## config.mk

```make
export PLATFORM = ihp-sg13g2
export DESIGN_NAME = result_buffer_unload_flat
export DESIGN_NICKNAME = d
export VERILOG_FILES = /design/src/rtl/mpu_pkg.sv /design/src/rtl/result_buffer_unload_if.sv /design/src/rtl/result_buffer_unload_mem.sv /design/src/rtl/result_buffer_unload.sv /design/src/flat_wrapper.sv
export SDC_FILE = /design/constraint.sdc
export NUM_CORES = 2
export LEC_CHECK = 0
export BUFFER_PORTS_ARGS = -buffer_cell sg13g2_buf_2
export CORE_UTILIZATION = 55
export DETAILED_ROUTE_END_ITERATION = 16
export PLACE_DENSITY = 0.76
export SYNTH_ARGS = -nofsm -noshare
export SYNTH_HDL_FRONTEND = slang
export SYNTH_SLANG_ARGS = --single-unit
```

## constraint.sdc

```tcl
create_clock -name clk -period 1.5 [get_ports clk]
set_input_delay 0.225 -clock clk [delete_from_list [all_inputs] [get_ports clk]]
set_output_delay 0.225 -clock clk [all_outputs]
set_load 0.02 [all_outputs]
```

## src/rtl/mpu_pkg.sv

```systemverilog
// rtl/mpu_pkg.sv - shared MPU command/state encodings, default sizes and dim clamp helper
package mpu_pkg;

  localparam int MMU_SIZE_DEF = 10;
  localparam int VAR_SIZE_DEF = 8;
  localparam int ACC_SIZE_DEF = 32;

  typedef enum logic [1:0] {
    CMD_NONE  = 2'b00,
    CMD_LOAD  = 2'b01,
    CMD_SEND  = 2'b10,
    CMD_CLEAR = 2'b11
  } cmd_e;

  typedef enum logic [1:0] {
    ST_IDLE  = 2'b00,
    ST_STORE = 2'b01,
    ST_READ  = 2'b10,
    ST_CLEAR = 2'b11
  } state_e;

  function automatic logic [7:0] clamp_dim(input logic [7:0] dim, input logic [7:0] max_dim);
    return (dim > max_dim) ? max_dim : dim;
  endfunction

endpackage

```

## src/rtl/result_buffer_unload_if.sv

```systemverilog
// rtl/result_buffer_unload_if.sv - result buffer bus: command/dims/row in, serial element out
interface result_buffer_unload_if #(
  parameter int ACC_SIZE = 32,
  parameter int MMU_SIZE = 10
) ();

  logic [1:0]                   cmd;
  logic                         stop;
  logic [ACC_SIZE*MMU_SIZE-1:0] C_in;
  logic [7:0]                   dim_x_in;
  logic [7:0]                   dim_y_in;
  logic [ACC_SIZE-1:0]          D_out;
  logic                         valid_out;
  logic                         busy;
  logic [7:0]                   dim_x_out;
  logic [7:0]                   dim_y_out;

  modport master (
    output cmd, stop, C_in, dim_x_in, dim_y_in,
    input  D_out, valid_out, busy, dim_x_out, dim_y_out
  );

  modport slave (
    input  cmd, stop, C_in, dim_x_in, dim_y_in,
    output D_out, valid_out, busy, dim_x_out, dim_y_out
  );

endinterface

```

## src/rtl/result_buffer_unload_mem.sv

```systemverilog
// rtl/result_buffer_unload_mem.sv - mem_2to1: row-parallel write, single-element combinational read
module mem_2to1 #(
  parameter int ACC_SIZE = 32,
  parameter int MMU_SIZE = 10,
  parameter int AW       = $clog2(MMU_SIZE)
) (
  input  logic                         clk,
  input  logic                         wr_en_i,
  input  logic [AW-1:0]                wr_row_i,
  input  logic [ACC_SIZE*MMU_SIZE-1:0] wr_data_i,
  input  logic [AW-1:0]                rd_row_i,
  input  logic [AW-1:0]                rd_col_i,
  output logic [ACC_SIZE-1:0]          rd_data_o
);

  // Storage is deliberately not reset; the owner zeroes it with full-row writes.
  logic [ACC_SIZE-1:0] mem_q [MMU_SIZE][MMU_SIZE];

  always_ff @(posedge clk) begin
    if (wr_en_i) begin
      for (int j = 0; j < MMU_SIZE; j++) begin
        mem_q[wr_row_i][j] <= wr_data_i[j*ACC_SIZE +: ACC_SIZE];
      end
    end
  end

  assign rd_data_o = mem_q[rd_row_i][rd_col_i];

endmodule

```

## src/rtl/result_buffer_unload.sv

```systemverilog
// rtl/result_buffer_unload.sv - captures MMU result rows, streams them out row-major one element per cycle
// Optional macro RESULT_SAT_EN clamps each output element to the signed VAR_SIZE range.
module result_buffer_unload
  import mpu_pkg::*;
#(
  parameter int ACC_SIZE = ACC_SIZE_DEF,
  parameter int VAR_SIZE = VAR_SIZE_DEF,
  parameter int MMU_SIZE = MMU_SIZE_DEF
) (
  input  logic             clk,
  input  logic             rst,
  result_buffer_unload_if.slave bus
);

  localparam int AW = $clog2(MMU_SIZE);
  localparam logic [7:0] MAX_DIM = 8'(MMU_SIZE);
`ifdef RESULT_SAT_EN
  localparam bit SAT_EN = 1'b1;
`else
  localparam bit SAT_EN = 1'b0;
`endif
  localparam logic signed [ACC_SIZE-1:0] SAT_MAX = ACC_SIZE'((1 << (VAR_SIZE - 1)) - 1);
  localparam logic signed [ACC_SIZE-1:0] SAT_MIN = ~SAT_MAX;

  state_e                       state_q;
  logic [7:0]                   row_ptr_q, col_ptr_q;
  logic [7:0]                   dim_x_q, dim_y_q;
  logic [ACC_SIZE-1:0]          d_out_q;
  logic                         valid_q;

  logic                         wr_en;
  logic [ACC_SIZE*MMU_SIZE-1:0] wr_data;
  logic [ACC_SIZE-1:0]          rd_data;
  logic signed [ACC_SIZE-1:0]   rd_elem, sat_elem, out_elem;

  // CLEAR reuses the row write port with zero data.
  assign wr_en   = ((state_q == ST_STORE) && !bus.stop) || (state_q == ST_CLEAR);
  assign wr_data = (state_q == ST_CLEAR) ? '0 : bus.C_in;

  mem_2to1 #(.ACC_SIZE(ACC_SIZE), .MMU_SIZE(MMU_SIZE), .AW(AW)) u_mem (
    .clk       (clk),
    .wr_en_i   (wr_en),
    .wr_row_i  (row_ptr_q[AW-1:0]),
    .wr_data_i (wr_data),
    .rd_row_i  (row_ptr_q[AW-1:0]),
    .rd_col_i  (col_ptr_q[AW-1:0]),
    .rd_data_o (rd_data)
  );

  assign rd_elem = rd_data;

  always_comb begin
    sat_elem = rd_elem;
    if (rd_elem > SAT_MAX) begin
      sat_elem = SAT_MAX;
    end else if (rd_elem < SAT_MIN) begin
      sat_elem = SAT_MIN;
    end
  end

  assign out_elem = SAT_EN ? sat_elem : rd_elem;

  always_ff @(posedge clk) begin
    if (rst) begin
      state_q   <= ST_IDLE;
      row_ptr_q <= '0;
      col_ptr_q <= '0;
      dim_x_q   <= '0;
      dim_y_q   <= '0;
      d_out_q   <= '0;
      valid_q   <= 1'b0;
    end else begin
      valid_q <= 1'b0;
      case (state_q)
        ST_IDLE: begin
          if (!bus.stop) begin
            case (cmd_e'(bus.cmd))
              CMD_LOAD: begin
                dim_x_q   <= clamp_dim(bus.dim_x_in, MAX_DIM);
                dim_y_q   <= clamp_dim(bus.dim_y_in, MAX_DIM);
                row_ptr_q <= '0;
                if ((bus.dim_x_in != 8'd0) && (bus.dim_y_in != 8'd0)) state_q <= ST_STORE;
              end
              CMD_SEND: begin
                row_ptr_q <= '0;
                col_ptr_q <= '0;
                if ((dim_x_q != 8'd0) && (dim_y_q != 8'd0)) state_q <= ST_READ;
              end
              CMD_CLEAR: begin
                dim_x_q   <= '0;
                dim_y_q   <= '0;
                row_ptr_q <= '0;
                state_q   <= ST_CLEAR;
              end
              default: ;
            endcase
          end
        end
        ST_STORE: begin
          if (!bus.stop) begin
            if (row_ptr_q == dim_y_q - 8'd1) begin
              row_ptr_q <= '0;
              state_q   <= ST_IDLE;
            end else begin
              row_ptr_q <= row_ptr_q + 8'd1;
            end
          end
        end
        ST_READ: begin
          // Stall holds pointers and D_out; valid falls on the next edge.
          if (!bus.stop) begin
            d_out_q <= out_elem;
            valid_q <= 1'b1;
            if (col_ptr_q == dim_x_q - 8'd1) begin
              col_ptr_q <= '0;
              if (row_ptr_q == dim_y_q - 8'd1) begin
                row_ptr_q <= '0;
                state_q   <= ST_IDLE;
              end else begin
                row_ptr_q <= row_ptr_q + 8'd1;
              end
            end else begin
              col_ptr_q <= col_ptr_q + 8'd1;
            end
          end
        end
        ST_CLEAR: begin
          if (row_ptr_q == MAX_DIM - 8'd1) begin
            row_ptr_q <= '0;
            state_q   <= ST_IDLE;
          end else begin
            row_ptr_q <= row_ptr_q + 8'd1;
          end
        end
        default: state_q <= ST_IDLE;
      endcase
    end
  end

  assign bus.D_out     = d_out_q;
  assign bus.valid_out = valid_q;
  assign bus.busy      = (state_q != ST_IDLE);
  assign bus.dim_x_out = dim_x_q;
  assign bus.dim_y_out = dim_y_q;

endmodule

```

## src/flat_wrapper.sv

```systemverilog
// flat-port wrapper written by rule: the top's interface ports become plain ports
module result_buffer_unload_flat import mpu_pkg::*;
#(
  parameter int ACC_SIZE = ACC_SIZE_DEF,
  parameter int VAR_SIZE = VAR_SIZE_DEF,
  parameter int MMU_SIZE = MMU_SIZE_DEF
)
  (clk, rst, bus_cmd, bus_stop, bus_C_in, bus_dim_x_in, bus_dim_y_in, bus_D_out, bus_valid_out, bus_busy, bus_dim_x_out, bus_dim_y_out);
  result_buffer_unload_if #(.ACC_SIZE(ACC_SIZE), .MMU_SIZE(MMU_SIZE)) bus_i ();
  input  logic clk;
  input  logic rst;
  input wire logic [$bits(bus_i.cmd)-1:0] bus_cmd;
  input wire logic [$bits(bus_i.stop)-1:0] bus_stop;
  input wire logic [$bits(bus_i.C_in)-1:0] bus_C_in;
  input wire logic [$bits(bus_i.dim_x_in)-1:0] bus_dim_x_in;
  input wire logic [$bits(bus_i.dim_y_in)-1:0] bus_dim_y_in;
  output wire logic [$bits(bus_i.D_out)-1:0] bus_D_out;
  output wire logic [$bits(bus_i.valid_out)-1:0] bus_valid_out;
  output wire logic [$bits(bus_i.busy)-1:0] bus_busy;
  output wire logic [$bits(bus_i.dim_x_out)-1:0] bus_dim_x_out;
  output wire logic [$bits(bus_i.dim_y_out)-1:0] bus_dim_y_out;
  assign bus_i.cmd = bus_cmd;
  assign bus_i.stop = bus_stop;
  assign bus_i.C_in = bus_C_in;
  assign bus_i.dim_x_in = bus_dim_x_in;
  assign bus_i.dim_y_in = bus_dim_y_in;
  assign bus_D_out = bus_i.D_out;
  assign bus_valid_out = bus_i.valid_out;
  assign bus_busy = bus_i.busy;
  assign bus_dim_x_out = bus_i.dim_x_out;
  assign bus_dim_y_out = bus_i.dim_y_out;
  result_buffer_unload #(.ACC_SIZE(ACC_SIZE), .VAR_SIZE(VAR_SIZE), .MMU_SIZE(MMU_SIZE)) u_core (.clk(clk), .rst(rst), .bus(bus_i));
endmodule
```

Word-level counts from Yosys, hierarchy flattened. Memory sizes are Yosys's and may differ from the RTL's. A register that Yosys moved wholly into a read port is not among the register bits. Cells that the tools add are included.

Memories kept: 1. Output and inout bits: 50. Word-level logic and storage cells: 93. Register bits after elaboration: 67. Bits in read-only memories: 0. Latch bits: 0. RAM bits: 3200. Input bits: 341.

Memory list: u_core.u_mem.mem_q (depth 10, bits a word 320, rd ports 1, clocked after memory_dff 1, write ports 1, RTL line result_buffer_unload_mem.sv:17) `logic [ACC_SIZE-1:0] mem_q [MMU_SIZE][MMU_SIZE];`.

Multiplexer cells: 36. Divide/modulo/power cells: 0. Add/subtract/negate cells: 4. Magnitude comparators: 3. Reductions and logical operators: 20. Shift operators: 0. Multipliers: 0. Equality and inequality tests: 19. Bitwise gates (word level): 3.

Operator list (number): 320-bit two-way mux (1); 32-bit binary-select mux with 4-bit select (1); 8-bit two-way mux (13); 32-bit two-way mux (2); 8-bit one-hot mux with 2 select lines (3); 8-bit one-hot mux with 4 select lines (1); 8-bit nonzero test (4); 8-bit by 1-bit adder with 8-bit output (second input constant) (2); 8-bit equality test (2); 8-bit by 4-bit > comparator with 1-bit output (second input constant) (2); 2-bit two-way mux (8); 8-bit by 1-bit subtractor with 8-bit output (second input constant) (2); 2-bit != test (second input constant) (6); 2-bit equality test (second input constant) (4); 8-bit by 4-bit equality test with 1-bit output (second input constant) (1); 4-bit two-way mux (2); 2-bit one-hot mux with 4 select lines (1); 8-bit AND reduction (1); 3-bit by 2-bit != test with 1-bit output (second input constant) (2); 2-bit one-hot mux with 3 select lines (1); 2-bit nonzero test (3); 5-bit >= comparator (second input constant) (1); 4-bit inverter with 5-bit output (1); 5-bit AND reduction (1); other kinds (14) (20).

Depth between registers and ports, before layout.
Depth after elaboration: 8. Mapped depth: 12. Gate-level depth less buffers: 7.

Modules after synthesis. Synthesis repeated with hierarchy kept, for this count alone.

Cells, all modules: 10134. Area total of the unflattened synthesis: 283420.8 sq um.

By module, submodules not included: mem_2to1 (cells each 9370, area an instance 274004.2 sq um, instances 1, sequential area each 156764.2 sq um); result_buffer_unload (cells each 764, area an instance 9416.6 sq um, instances 1, sequential area each 2890.3 sq um).

Worst setup path before layout. OpenSTA, ideal clock, no wires.

Kind: reg-to-reg. Start: reg u_core.dim_x_q[0] (netlist: u_core.bus.dim_x_out[0]). End: reg with a tool-made name. Path buffers: 4. Data arrival time: 1.402 ns. Cell stages (with the launch flop): 12. Clock period less this slack: 1.525 ns. Setup slack: -0.025 ns. Cell sequence: dfrbpq_1 -> buf_8 -> nor3_2 -> and2_2 -> buf_8 -> or3_2 -> a221oi_1 -> buf_4 -> a21oi_2 -> buf_8 -> or4_1 -> a21oi_2.

RTL lines: start: declaration (RTL line result_buffer_unload.sv:27) `logic [7:0] dim_x_q, dim_y_q;`; start signal: assignment (RTL line result_buffer_unload.sv:79) `dim_x_q <= clamp_dim(bus.dim_x_in, MAX_DIM);`.

==> results.ini <==
[status]
status=finished with violations
violations=max-fanout violations, negative setup slack

[logic_synthesis]
syn_area_per_cell_sq_um=19.68
synth-compound-area-share_pct=13.78
synthFlopType=dfrbpq_1
yosysSeqAreaShare_pct=56.86
synth_comb_area_leader=compound AO/OA/AOI/OAI gates
ys.warnings.count=1
postSynthCellCount=14290
synth_area_leaders=dfrbpq_1 (57%), o21ai_1 (12%), nand2_1 (9.4%)
synth_cell_types=47
synth_mux_area_share_pct=9.622
yosys.area_share.simple_pct=12.01
synthXorXnorAreaFrac_pct=0.04647
yosysTopAreaCellShare_pct=56.86
ys_ff_latch=3263
yosys.area.top_type=dfrbpq_1
syn_area_sq_um=281100

[pwr]
ir_worst_vdd_mv=45.96
p_leak_nw=11960
power_density_nw_per_um2=595.2

[grt]
antenna_found_initial=5
grtUsageTotal_pct=16.96
grt_pass1_vias=127000
grt_max_degree=17
grt_first_pass_wirelength_microns=1091000
overflow=0

[critical_path]
end_kind=flop
worst_ep_required_time_ns=1.88
crit_type=flop to flop
path_cells=buf_8 > buf_16 > buf_8 > buf_16 > buf_16 > mux4_1 > mux2_1 > a22oi_1 > nand4_1 > buf_4 > nand3_1 > nor2b_2 > o21ai_1
critPathMaxStageDelay_ns=0.41
arrival_ns=2.52
critPathMaxFanout=8
cp_top_family=simple AND/OR/NAND/NOR gates
setup.worst_path.start_class=flop
critPathMostFrequentCell=buf_16
critPathSlowestCell=nand4_1
cp_num_buf_inv=6

[timing]
rsz0062_at_grt=true
setup-violations-final=1981
relSlewSlack_pct=72.80
layout_min_cycle_time_ns=2.141
finalSetupTns_ns=-158.79
slew_violations=0
clock-skew-final_ns=0.01355
fin_ws_ns=-0.6413
drv_fanout=1
max_freq_mhz=467.0
finalHoldViolCount=0
fin_crit_sh_pct=142.8
worst_slew_pin_slew_ns=0.6821

[min_path]
hp-class=input port to flop

[clock_tree]
clk_pin_slew_ns=0.03
tritoncts=done
root_buffer=buf_16
insertion_delay_ns=0.50
clock_sinks=3263
cts.path.max_buffers=4
htree_levels=6
cts_made_buffers=490

[drt]
firstDrtPassIters=6
vias_per_cell=6.548
vias=136300
ant_nets=0
wirelength_microns=800900
detail_route.wl_per_cell_microns=38.46
drtIter0Drc=12940
drc=0

[placed_design]
placedCellCount=19770
pre_cts_ws_ns=-0.8202
hpwl_microns=590100
io_buffers=382
place.gp.congestion=0.5494

[floorplan]
die-area_sq_um=562400
io_pins=391
start_util_pct=55.39
coreArea_sq_um=507600
n_tap_cell=0
rows=188
die_width_microns=749.9
die_h_microns=749.9

[layout]
fillerInstances=18780
syn_to_final_growth_pct=33.67
final_cells=20820
fin_nets=21120
drive_above_1_share_pct=17.22

[run]
cap_violations=0

## per-layer routing
| layer | share of wire [%] | track usage (%) | vias to the layer above | routed length [microns] |
|---|---|---|---|---|
| Metal4 | 11 | 2.315 | 270 | 84510 |
| Metal2 | 46 | 39.89 | 65050 | 371500 |
| Metal3 | 42 | 26.72 | 8423 | 339300 |
| Metal1 | - | - | 62610 | - |
| Metal5 | 0.69 | 0.1849 | - | 5545 |
## power by group
part | switching [mW] | internal (mW)
combinational | 9.54 | 8.56
sequential | 2.10 | 125
clock | 27.2 | 51.3
total | 38.8 | 185
## repair_timing
action                     in CTS  in global routing
hold buffers                  332                  1
pin swaps                     145                230
setup endpoints to repair    2783               2799
gates resized for setup       411                500
setup buffers                  83                129
hold endpoints to repair     2901                  1
## layout make-up
class | count | area (sq um) | share of cell area [%]
flip-flops and latches | 3263 | 159900 | 42.54
multi-input cells | 9440 | 100200 | 26.67
repair buffers | 4294 | 67720 | 18.02
clock buffers | 530 | 24040 | 6.398
tie cells | 3271 | 23740 | 6.318
inverters | 20 | 148.8 | 0.03959
diodes | 4 | 21.77 | 0.005794
clock inverters | 2 | 14.52 | 0.003863
## Yosys cell counts, types with 3 or more instances
master    number
or2_1         10
buf_16         6
nand2_2        3
mux4_1       587
nand2b_1     333
nand3_1      116
xnor2_1        7
buf_4        712
a221oi_1     131
o21ai_1     3617
nand4_1       45
buf_2        549
and4_1         7
a21o_1        19
or3_1          3
inv_2          4
or4_1          4
nor3_2         4
buf_1         66
nor2_2        10
and2_1        38
buf_8        228
nand2_1     3655
nor2b_1       30
mux2_1       257
nor3_1        17
nor4_2         3
inv_1         15
nor4_1        12
nor2_1       139
dfrbpq_1    3263
and3_1         8
a22oi_1      199
a21oi_1      173
## through the flow
step	total power [mW]	utilization, %	area (sq um)	hold slack (ns)
after global placement	143.5	66.25	336200	0.2684
after global routing	227.3	74.03	375800	-0.006913
after CTS	221.6	72.92	370100	0.001072
final	223.7	74.03	375800	0.1578
after floorplan	136.5	-	304900	0.2604
after detailed placement	144.0	66.26	336300	0.2733
## sequential cells by signal, summed over array words and instances, names as in the netlist, named ones only
| name | flops |
|---|---|
| u_core.bus.dim_y_out | 4 |
| u_core.u_mem.mem_q | 3200 |
| u_core.bus.D_out | 32 |
| u_core.bus.dim_x_out | 4 |
| u_core.row_ptr_q | 8 |
| u_core.col_ptr_q | 8 |
| u_core.state_q | 2 |
| u_core.bus.valid_out | 1 |
## tightest hold or removal path, stage by stage
cell,delay [ns]
buf_2,0.12
nand2_1,0.16
o21ai_1,0.10
## logic make-up after synthesis
logic type,count (synthesis)
and+or+nand+nor,4444
other,2
AOI/OAI and AO/OA,4142
DFF,3263
xor gates and xnor gates,9
buffers and inverters,1581
muxes,845
## path summary, 6_finish.rpt
path / startpoint / endpoint / slack (ns) / cells past startpoint
setup / recovery: flop / u_core.bus.D_out[3] / -0.64 / 13
hold / removal: bus_C_in[47] / u_core.u_mem.mem_q[8][271] / 0.16 / 3
setup reg to reg: flop / u_core.bus.D_out[3] / -0.64 / 13
hold reg to reg: u_core.u_mem.mem_q[6][27] / u_core.u_mem.mem_q[6][27] / 0.28 / 2
## cell usage in the layout, fill, tap and decap left out, types with 8 or more instances in the layout
master	n
mux4_1	587
inv_2	8
o21ai_1	3617
nand2b_1	330
tiehi	3263
a22oi_1	199
mux2_1	234
nand4_1	45
buf_4	618
mux2_2	24
nor2b_1	24
nor2_1	126
dlygate4sd3_1	333
nor2_2	23
inv_1	13
a221oi_1	131
dfrbpq_1	3254
or2_1	10
buf_2	974
buf_1	1093
nor4_1	9
and2_1	37
nor3_1	13
tielo	8
nand3_1	116
buf_8	980
nand2_1	3607
nand2_2	51
a21o_1	17
a21oi_2	36
dfrbpq_2	9
buf_16	826
nor3_2	8
a21oi_1	139
(Power assumes the default switching activity.)
